`config.mk`:
```
export PLATFORM = asap7
export DESIGN_NAME = prefix_carry_pipe_8b
export DESIGN_NICKNAME = d
export VERILOG_FILES = /design/src/rtl/prefix_carry_pipe_8b.sv
export SDC_FILE = /design/constraint.sdc
export NUM_CORES = 1
export LEC_CHECK = 0
export BUFFER_PORTS_ARGS = -buffer_cell BUFx4_ASAP7_75t_R
export CORE_MARGIN = 0.5
export CORE_UTILIZATION = 34
export CORNER = BC
export CTS_CLUSTER_SIZE = 10
export DETAILED_ROUTE_END_ITERATION = 16
export GPL_TIMING_DRIVEN = 1
export SYNTH_ARGS = -nofsm -noshare
export SYNTH_HDL_FRONTEND = slang
export SYNTH_SLANG_ARGS = --single-unit
```
`constraint.sdc`:
```
# times in ps, capacitances in fF
create_clock -name clk_i -period 184 [get_ports clk_i]
set_input_delay 55.2 -clock clk_i [delete_from_list [all_inputs] [get_ports clk_i]]
set_output_delay 55.2 -clock clk_i [all_outputs]
set_load 5 [all_outputs]
```
`src/rtl/prefix_carry_pipe_8b.sv`:
```
// Kogge-Stone carry network for the 8-bit adder. Takes propagate/generate
// vectors (bit 0 holds carry-in) through four prefix levels (span 1,2,4,8).
// Register slices after any level are chosen by STAGE_MASK. The stage
// produces sum, carry-out and signed overflow behind a valid/ready handshake.
// Latency is 1 + popcount(STAGE_MASK). The input capture register is always
// present.

// One prefix level: bit i absorbs bit i-SPAN, and lower bits pass through.
module ks_level #(
  parameter int SPAN = 1
) (
  input  logic [8:0] g_i,
  input  logic [8:0] p_i,
  output logic [8:0] g_o,
  output logic [8:0] p_o
);
  for (genvar i = 0; i < 9; i++) begin : g_bit
    if (i >= SPAN) begin : g_op
      assign g_o[i] = g_i[i] | (p_i[i] & g_i[i-SPAN]);
      assign p_o[i] = p_i[i] & p_i[i-SPAN];
    end else begin : g_pass
      assign g_o[i] = g_i[i];
      assign p_o[i] = p_i[i];
    end
  end
endmodule

module prefix_carry_pipe_8b #(
  parameter logic [3:0] STAGE_MASK = 4'b0101
) (
  input  logic       clk_i,
  input  logic       rst_ni,
  input  logic       valid_i,
  output logic       ready_o,
  input  logic [8:0] prop_i,
  input  logic [8:0] gen_i,
  output logic       valid_o,
  input  logic       ready_i,
  output logic [7:0] sum_o,
  output logic       carry_o,
  output logic       overflow_o
);
  // g/p are the running group terms.
  // pc is the original propagate copy used for the final sum XOR.
  typedef struct packed {
    logic [8:0] g;
    logic [8:0] p;
    logic [7:0] pc;
  } slot_t;

  // Occupancy per point. Points without a register never count as a hole.
  // A register therefore advances when any point at or after it is empty,
  // or when the consumer takes the result.
  logic [4:0] full;

  assign ready_o = ready_i | ~&full;

  // Point 0 is the capture register.
  // Point n (n>=1) is the output of prefix level n-1, registered or not.
  for (genvar n = 0; n < 5; n++) begin : g_pt
    slot_t d;
    logic  v;

    if (n == 0) begin : g_cap
      slot_t q;
      logic  vq;
      // Capture input vectors; data is touched only when a valid word is taken.
      always_ff @(posedge clk_i) begin
        if (!rst_ni) begin
          vq <= 1'b0;
          q  <= '0;
        end else if (ready_o) begin
          vq <= valid_i;
          if (valid_i) q <= '{g: gen_i, p: prop_i, pc: prop_i[8:1]};
        end
      end
      assign d       = q;
      assign v       = vq;
      assign full[0] = vq;
    end else begin : g_lvl
      logic [8:0] cg, cp;
      slot_t      c;
      ks_level #(.SPAN(1 << (n - 1))) u_lvl (
        .g_i(g_pt[n-1].d.g),
        .p_i(g_pt[n-1].d.p),
        .g_o(cg),
        .p_o(cp)
      );
      assign c = '{g: cg, p: cp, pc: g_pt[n-1].d.pc};

      if (STAGE_MASK[n-1]) begin : g_reg
        slot_t q;
        logic  vq;
        logic  adv;
        assign adv = ready_i | ~&full[4:n];
        // Pipeline slice. An empty predecessor loads a bubble and data is held.
        always_ff @(posedge clk_i) begin
          if (!rst_ni) begin
            vq <= 1'b0;
            q  <= '0;
          end else if (adv) begin
            vq <= g_pt[n-1].v;
            if (g_pt[n-1].v) q <= c;
          end
        end
        assign d       = q;
        assign v       = vq;
        assign full[n] = vq;
      end else begin : g_thru
        assign d       = c;
        assign v       = g_pt[n-1].v;
        assign full[n] = 1'b1;
      end
    end
  end

  // g[j] is now the carry into bit j (bit 0 = carry-in).
  assign valid_o    = g_pt[4].v;
  assign sum_o      = g_pt[4].d.pc ^ g_pt[4].d.g[7:0];
  assign carry_o    = g_pt[4].d.g[8];
  assign overflow_o = g_pt[4].d.g[7] ^ g_pt[4].d.g[8];

  // The group-propagate terms are not needed once the last level has run.
  logic unused_p;
  assign unused_p = ^g_pt[4].d.p;
endmodule

```
; Word level (Yosys, flattened, before mapping)
; Index checks and enable logic that the tools add are counted.
[totals]
elab_cells = 87
out_inout_bits = 12
register_bits = 81
[op_classes]
bitwise = 67
reduce_logical = 8
[op_table]
columns = op, n
row1 = $and 1x1->1, 41
row2 = $or 1x1->1, 24
row3 = $reduce_and 2->1, 4
row4 = $xor 8x8->8, 1
row5 = $logic_not 1->1, 3
row6 = $reduce_and 3->1, 1
row7 = $xor 1x1->1, 1

; Longest topological paths before layout
; Gate-level depths: netlist (run 1).
[depth]
ltp_word = 4
depth_mapped = 6

; By module
; Synthesis (run 1) repeated with hierarchy kept, for this count alone.
[unflattened]
hier_cells = 405
area_unflattened_um2 = 49.893
[by_module_without_submodules]
columns = mod, area_per_inst_um2, seq_area_each_um2, n_inst, cells_per_inst
row1 = prefix_carry_pipe_8b, 43.725, 21.287, 1, 333
row2 = ks_level (g_pt[1].g_lvl.u_lvl), 1.662, 0.000, 1, 18
row3 = ks_level (g_pt[2].g_lvl.u_lvl), 1.618, 0.000, 1, 18
row4 = ks_level (g_pt[3].g_lvl.u_lvl), 1.531, 0.000, 1, 18
row5 = ks_level (g_pt[4].g_lvl.u_lvl), 1.356, 0.000, 1, 18

; Worst setup path before layout (run 1)
; Ideal clock, no wire load.
[synth_path]
kind = input to output
startpoint = input ready_i
endpoint = output ready_o
slack_ps = 8.4
t_arrival_ps = 120.4
t_required_ps = 128.8
stages = 3
cell_sequence = OR4x1 BUFx6f BUFx12f
[synth_between]
elab_chain_cells = 1
[synth_rtl]
columns = item, line
row1 = "start, declared", 38  ; input logic ready_i,
row2 = $or 1x1->1, 56  ; assign ready_o = ready_i | ~&full;
row3 = "end, declared", 34  ; output logic ready_o,
; Every way passes these cells.

; Worst setup path after layout (run 1)
[layout_path]
startpoint = register g_pt[3].g_lvl.g_reg.q (netlist bit g_pt[3].d[17])
endpoint = output overflow_o
[layout_between]
elab_chain_cells = 3
[layout_rtl]
columns = item, line
row1 = "start, declared", 92  ; slot_t q;
row2 = "start signal, assigned", 100  ; q <= '0;
row3 = "start signal, assigned", 103  ; if (g_pt[n-1].v) q <= c;
row4 = $and 1x1->1, 19  ; assign g_o[i] = g_i[i] | (p_i[i] & g_i[i-SPAN]);
row5 = $or 1x1->1, 19
row6 = $xor 1x1->1, 121  ; assign overflow_o = g_pt[4].d.g[7] ^ g_pt[4].d.g[8];
row7 = "end, declared", 41  ; output logic overflow_o
; Every way passes these cells.

==> results of run 1 <==
-- worst paths after layout --
kind / slack [ps] / end
max: -15 / overflow_o
min: 33 / g_pt[0].d[15]
max reg2reg: 4 / g_pt[1].d[18]
min reg2reg: 47 / g_pt[1].d[11]
-- through the flow --
step	std cells	utilization (%)	setup slack [ps]	power [mW]
6_report	432	42.7	-15.0	1.27
5_1_grt	432	42.7	-21.8	1.30
4_1_cts	430	42.5	-19.8	1.28
3_5_place_dp	396	38.8	-18.3	0.756
3_3_place_gp	396	38.8	-16.9	0.755
2_1_floorplan	294	-	8.36	0.713
-- state kept, by name, summed over array words and instances, names as in the netlist --
name,count
g_pt.d,59
g_pt.g_cap.vq,1
g_pt.g_lvl.g_reg.vq,1
valid_o,1
-- layout by cell type, fill, tap and decap left out, types with 15 or more instances in the layout --
cell	n
BUFx6f	15
OA211x2	50
BUFx3	29
OR4x1	15
OAI21x1	22
AO21x1	25
INVx1	39
BUFx4	30
DFFHQNx1	62
-- layout make-up --
class / instances / area, um^2
flip-flops and latches: 62 / 18.1
repair buffers: 65 / 6.87
well taps: 80 / 2.33
clock buffers: 14 / 2.17
clock inverters: 2 / 0.175
inverters: 40 / 1.76
multi-input cells: 169 / 18.4
fillers: 600 / 66.8
-- worst max-delay path, stage by stage (launching register included) --
cell	delay, ps
DFFHQNx1	42
OAI21x1	14
XNOR2x2	27
BUFx6f	14
-- routing by layer --
layer / GRT usage [%] / part of all wire [%] / vias to the layer above
M1: - / - / 1143
M2: 16.7 / 46 / 1459
M3: 12.4 / 46 / 91
M4: 1.62 / 5.8 / 22
M5: 2.30 / 2.1 / 0
M6: 0 / 0 / 0
M7: 0 / 0 / -
-- cells by family (layout without fill, tap and decap cells) --
kind of cell / Yosys count / count (layout)
buffers and inverters: 63 / 121
AND/OR/NAND/NOR: 43 / 43
AO/OA/AOI/OAI: 117 / 117
XOR/XNOR: 9 / 9
flip-flops: 62 / 62
-- repair_timing --
action | CTS | global route
hold buffers | 0 | 0
cloned | 0 | 0
setup endpoints to repair | 12 | 12
gates resized for setup | 22 | 2
setup buffers | 18 | 2
pin swaps | 10 | 5
-- power breakdown --
group	internal [mW]	switching, mW	total [mW]
clock network	0.318	0.196	0.514
logic	0.112	0.0840	0.196
registers	0.541	0.0213	0.562
==> flow_summary.yaml, run 1 <==
outcome:
  outcome: "complete, but fails checks"
  violations: "setup timing"
detailed_routing:
  drt_iter0_drc: 97
  finalWirelength_um: 709
  ant_nets: 0
  vias_per_cell: 6.28
  routedWlPerCell_um: 1.64
  route.m3.wl_um: 325
  wl_m2_um: 327
  drcViolationCount: 0
  m4_length_um: 41
  vias: 2715
  first_pass_iters: 4
floorplanning:
  row_count: 40
  initial_core_util_pct: 34.5
  core_area_um2: 117
  die_x_um: 11.9
  die_h_um: 11.9
  die-area_um2: 141
  ios: 34
yosys:
  syn-num-nets: 316
  ys_types: 23
  synthAdderAreaFrac_pct: 0
  synthTopCellsByArea: "DFFHQNx1 (45%), OA211x2 (14%), OAI21x1 (6.4%), AO21x1 (5.4%), INVx1 (4.3%)"
  yosysWarnings: 1
  yosys.area_share.simple_pct: 10.2
  synth_xor_area_share_pct: 3.58
  synth.most_common_cell: "DFFHQNx1"
  synth-compound-area-share_pct: 32.0
  synthTopCellsByCount: "DFFHQNx1 (62), OA211x2 (50), INVx1 (40)"
  synth_largest_area_cell: "DFFHQNx1"
  ys.flop_type: "DFFHQNx1"
  netlist_instances: 294
  yosysSeqAreaShare_pct: 44.9
  synth_comb_area_leader: "compound AO/OA/AOI/OAI gates"
  ys_ff_latch: 62
  synth_top_area_share_pct: 44.9
  synth_area_um2: 40.3
  avgSynthCellArea_um2: 0.137
  ys_async_sr_fraction_pct: 0
timing:
  slew_violations: 0
  whs_ps: 33.2
  tns_ps: -51.0
  tightest_slew_ps: 87.2
  fin_skew_ps: 2.95
  slew_headroom_pct: 72.8
  finalCritPeriodShare_pct: 108
  rsz0062_at_grt: "true"
  setup_viol: 10
  period_minus_slack_ps: 199
  hold_viol: 0
  max_freq_mhz: 5020
  setup_slack_ps: -15.0
clock_tree:
  clock_sinks: 62
  clk_pin_slew_worst_paths_ps: 17
  clock_latency_ps: 46
  root_buffer: "BUFx4"
  cts_made_buffers: 9
  htree_levels: 3
  tritoncts: "built"
  clock_path_buffers: 2
min_path:
  hp-class: "input port to flip-flop"
  whs_path_depth: 2
  hold_start: "prop_i[7]"
grt:
  grt_usage_pct: 6.69
  grt_pass1_wl_um: 1190
  grt_pass1_vias: 2522
  overflow: 0
  grt_max_degree: 35
setup_path:
  reg2regPathDepth: 6
  rr_startpoint: "g_pt[1].g_lvl.g_reg.vq"
  path_max_fanout: 2
  worstSetupPathType: "flip-flop to primary output"
  critical_path.startpoint: "g_pt[3].d[17]"
  end_kind: "primary output"
  worstPathRequired_ps: 129
  cp-start-kind: "flip-flop"
  crit_arrival_ps: 144
cells_and_area:
  final_nets: 369
  area_growth_pct: 23.8
  layout-drive-gt1-share_pct: 44.3
  n_antenna_cell: 0
  fin_area_um2: 49.8
flow_run:
  cap_viol_max_count: 0
placed_design:
  place_congestion: 0.543
  placed_cell_area_um2: 45.2
  hpwl_um: 506
  portBuffers: 32
power:
  p_leak_nw: 32.5
  ir_worst_vdd_v: 0.00775
  pwr_density_cell_nw_per_um2: 25500
Power figures use the tool's default switching activity.
==> run 2: changes to the inputs <==
SKIP_CTS_REPAIR_TIMING = 1   (was unset)
==> flow_summary.yaml, run 2 (synthesis gave the netlist of run 1 again) <==
timing:
  tightest_slew_ps: 86.6
  fin_skew_ps: 2.87
  max_freq_mhz: 4820
  slew_violations: 0
  finalCritPeriodShare_pct: 113
  hold_viol: 0
  rsz0062_at_grt: "true"
  whs_ps: 33.4
  slew_headroom_pct: 72.9
  tns_ps: -71.4
  setup_slack_ps: -23.4
  setup_viol: 11
  period_minus_slack_ps: 207
cells_and_area:
  final_nets: 365
  layout_common_cells: "DFFHQNx1 (62), OA211x2 (50), INVx1 (39)"
  n_antenna_cell: 0
  area_growth_pct: 23.4
  final_common_cell: "DFFHQNx1"
  postLayoutCoreUtil_pct: 42.6
  largest_reg_flops: 59
  layout-drive-gt1-share_pct: 44.0
  fin_area_um2: 49.7
setup_path:
  crit_arrival_ps: 152
  worstSetupPathType: "flip-flop to primary output"
  crit_buf_inv: 1
  end_kind: "primary output"
  cp-start-kind: "flip-flop"
  path_max_fanout: 3
  worstPathRequired_ps: 129
  slowest_stage: "DFFHQNx1"
  slowest_delay_ps: 46
  path_cells: "OAI21x1 -> XNOR2x2 -> BUFx6f"
  cpLargestDelayFamily: "flip-flops"
min_path:
  hp-class: "input port to flip-flop"
clock_tree:
  cts_made_buffers: 9
  clock_latency_ps: 46
  clock_sinks: 62
  clock_path_buffers: 2
  htree_levels: 3
  clk_pin_slew_worst_paths_ps: 17
  tritoncts: "built"
  root_buffer: "BUFx4"
detailed_routing:
  routedWlPerCell_um: 1.63
  first_pass_iters: 4
  finalWirelength_um: 699
  drcViolationCount: 0
  drt_iter0_drc: 93
  ant_nets: 0
  vias: 2717
  vias_per_cell: 6.35
placed_design:
  portBuffers: 32
  hpwl_um: 506
  place_congestion: 0.543
  placed_cell_area_um2: 45.2
  pre_cts_ws_ps: -18.3
flow_run:
  cap_viol_max_count: 0
grt:
  grt_usage_pct: 6.52
  overflow: 0
  grt_max_degree: 35
  grt_pass1_vias: 2464
  grt_pass1_wl_um: 1160
floorplanning:
  row_count: 40
  ios: 34
  die_h_um: 11.9
  core_area_um2: 117
  die_x_um: 11.9
  die-area_um2: 141
  initial_core_util_pct: 34.5
power:
  pwr_density_cell_nw_per_um2: 25600
  ir_worst_vdd_v: 0.00707
  p_leak_nw: 32.4
outcome:
  violations: "setup timing"
  outcome: "complete, but fails checks"
run 2: path summary, 6_finish.rpt:
kind | slack [ps] | from | depth (start not counted) | endpoint
setup reg to reg | 0.4 | g_pt[1].g_lvl.g_reg.vq | 7 | g_pt[0].d[10]
setup / recovery | -23 | g_pt[3].d[17] | 3 | overflow_o
hold / removal | 33 | prop_i[7] | 2 | g_pt[0].d[15]
hold reg to reg | 47 | g_pt[1].d[11] | 2 | g_pt[1].d[11]
run 2: report_power, final:
group	switching, mW	internal [mW]	total (mW)
combinational	0.0834	0.110	0.194
sequential	0.0215	0.541	0.563
clock	0.196	0.318	0.514
run 2: layout make-up:
class	instances	area, um^2
well taps	80	2.33
inverters	40	1.76
clock buffers	14	2.17
repair buffers	61	6.65
multi-input cells	169	18.5
flip-flops and latches	62	18.1
fillers	617	67.0
clock inverters	2	0.175
run 2: through the flow:
step / std cells / power [mW]
6_report: 428 / 1.27
5_1_grt: 428 / 1.30
4_1_cts: 412 / 1.26
3_5_place_dp: 396 / 0.756
3_3_place_gp: 396 / 0.755
2_1_floorplan: 294 / 0.713
run 2: routing by layer:
| layer | up-vias | track usage (%) | wire length, um |
|---|---|---|---|
| M7 | - | 0 | 0 |
| M6 | 0 | 0 | 0 |
| M5 | 0 | 2.30 | 14 |
| M4 | 22 | 1.68 | 44 |
| M3 | 96 | 11.9 | 318 |
| M2 | 1464 | 16.4 | 321 |
| M1 | 1135 | - | - |
==> run 3: changes to the inputs <==
CTS_BUF_LIST = BUFx8_ASAP7_75t_R   (was unset)
==> flow_summary.yaml, run 3 (synthesis gave the netlist of run 1 again) <==
outcome:
  outcome: "complete, but fails checks"
  violations: "setup timing"
timing:
  tns_ps: -30.2
  max_freq_mhz: 5020
  setup_viol: 2
  slew_headroom_pct: 72.6
  rsz0062_at_grt: "true"
  finalCritPeriodShare_pct: 108
  fin_skew_ps: 2.36
  period_minus_slack_ps: 199
  setup_slack_ps: -15.3
  slew_violations: 0
  tightest_slew_ps: 87.5
  hold_viol: 0
cells_and_area:
  stdcell_count: 427
  postLayoutCoreUtil_pct: 42.1
  layout-drive-gt1-share_pct: 43.5
  n_antenna_cell: 0
  final_common_cell: "DFFHQNx1"
  layout_common_cells: "DFFHQNx1 (62), OA211x2 (50), INVx1 (40)"
  largest_reg_flops: 59
  area_growth_pct: 22.0
  seq_area_um2: 18.1
  multi_input_area_um2: 18.5
  final_nets: 364
  nFillCells: 622
power:
  total_power_mw: 1.22
  ir_worst_vdd_v: 0.00769
  p_leak_nw: 31.6
  swShare_pct: 25.3
  pwr-share-clk_pct: 38.1
  sequentialPowerShare_pct: 46.5
  combPwrFrac_pct: 15.5
  pwr_density_cell_nw_per_um2: 24800
  power.switching_mw: 0.308
  p_int_mw: 0.909
detailed_routing:
  finalWirelength_um: 702
  ant_nets: 0
  routedWlPerCell_um: 1.64
  vias: 2707
  drcViolationCount: 0
  first_pass_iters: 3
  drt_iter0_drc: 84
  vias_per_cell: 6.34
floorplanning:
  die-area_um2: 141
  ios: 34
  die_x_um: 11.9
  core_area_um2: 117
  row_count: 40
  initial_core_util_pct: 34.5
  die_h_um: 11.9
grt:
  grt_usage_pct: 6.54
  grt_max_degree: 35
  grt_pass1_wl_um: 1160
  overflow: 0
  grt_pass1_vias: 2468
clock_tree:
  clk_pin_slew_worst_paths_ps: 11
  tritoncts: "built"
  clock_latency_ps: 40
  clock_sinks: 62
  htree_levels: 3
  clock_path_buffers: 2
  cts_made_buffers: 9
  root_buffer: "BUFx8"
setup_path:
  slowest_stage: "DFFHQNx1"
  path_max_fanout: 3
  worstPathRequired_ps: 129
  cp-start-kind: "flip-flop"
  slowest_delay_ps: 45
  end_kind: "primary output"
  worstSetupPathType: "flip-flop to primary output"
  cpLargestDelayFamily: "flip-flops"
  path_cells: "OAI21x1 -> XNOR2x2 -> BUFx6f"
  crit_buf_inv: 1
  crit_arrival_ps: 144
flow_run:
  cap_viol_max_count: 0
placed_design:
  portBuffers: 32
  place_inst: 396
  hpwl_um: 506
  place_congestion: 0.543
min_path:
  hp-class: "input port to flip-flop"
==> run 3: power by group through the flow <==
stage / registers (mW) / logic [mW] / clock network [mW]
2_1_floorplan: 0.579 / 0.134 / 0
3_3_place_gp: 0.581 / 0.174 / 0
3_5_place_dp: 0.581 / 0.175 / 0
4_1_cts: 0.567 / 0.175 / 0.469
5_1_grt: 0.567 / 0.196 / 0.487
6_report: 0.565 / 0.188 / 0.463
==> run 3: area by class of cell <==
cell class | instances | area share, %
Tap cell | 80 | 4.75
Clock inverter | 6 | 0.890
Multi-Input combinational cell | 169 | 37.6
Timing Repair Buffer | 60 | 12.8
Sequential cell | 62 | 36.8
Inverter | 40 | 3.56
Clock buffer | 10 | 3.56
==> run 3: worst reg2reg max path, stage delays in order (launching register included) <==
cell	delay, ps
DFFHQNx1	40
OR4x2	42
BUFx3	20
BUFx6f	12
BUFx6f	12
NAND2x2	7
BUFx6f	17
OA211x2	24
==> run 3: path summary, 6_finish.rpt <==
kind	end	slack [ps]	start	depth (start not counted)
worst min-delay path	g_pt[0].d[23]	41	gen_i[6]	2
worst max-delay path	overflow_o	-15	g_pt[3].d[17]	3
worst max register to register	g_pt[0].d[10]	2	g_pt[1].g_lvl.g_reg.vq	7
worst min register to register	g_pt[1].d[11]	47	g_pt[1].d[11]	2
==> run 3: metal layers <==
layer | vias to the layer above | GRT usage (%) | wire length (um)
M1 | 1133 | - | -
M3 | 92 | 11.9 | 318
M7 | - | 0 | 0
M5 | 0 | 2.12 | 14
M6 | 0 | 0 | 0
M2 | 1463 | 16.4 | 328
M4 | 19 | 1.94 | 41
==> run 3: per-stage QoR <==
stage | hold slack, ps | setup slack [ps] | area, um^2
global placement | 45.9 | -16.9 | 45.2
detailed placement | 46.4 | -18.3 | 45.2
finish | 40.8 | -15.3 | 49.1
CTS | 40.5 | -27.5 | 47.4
floorplan | 44.1 | 8.36 | 40.3
global route | 38.5 | -21.5 | 49.1
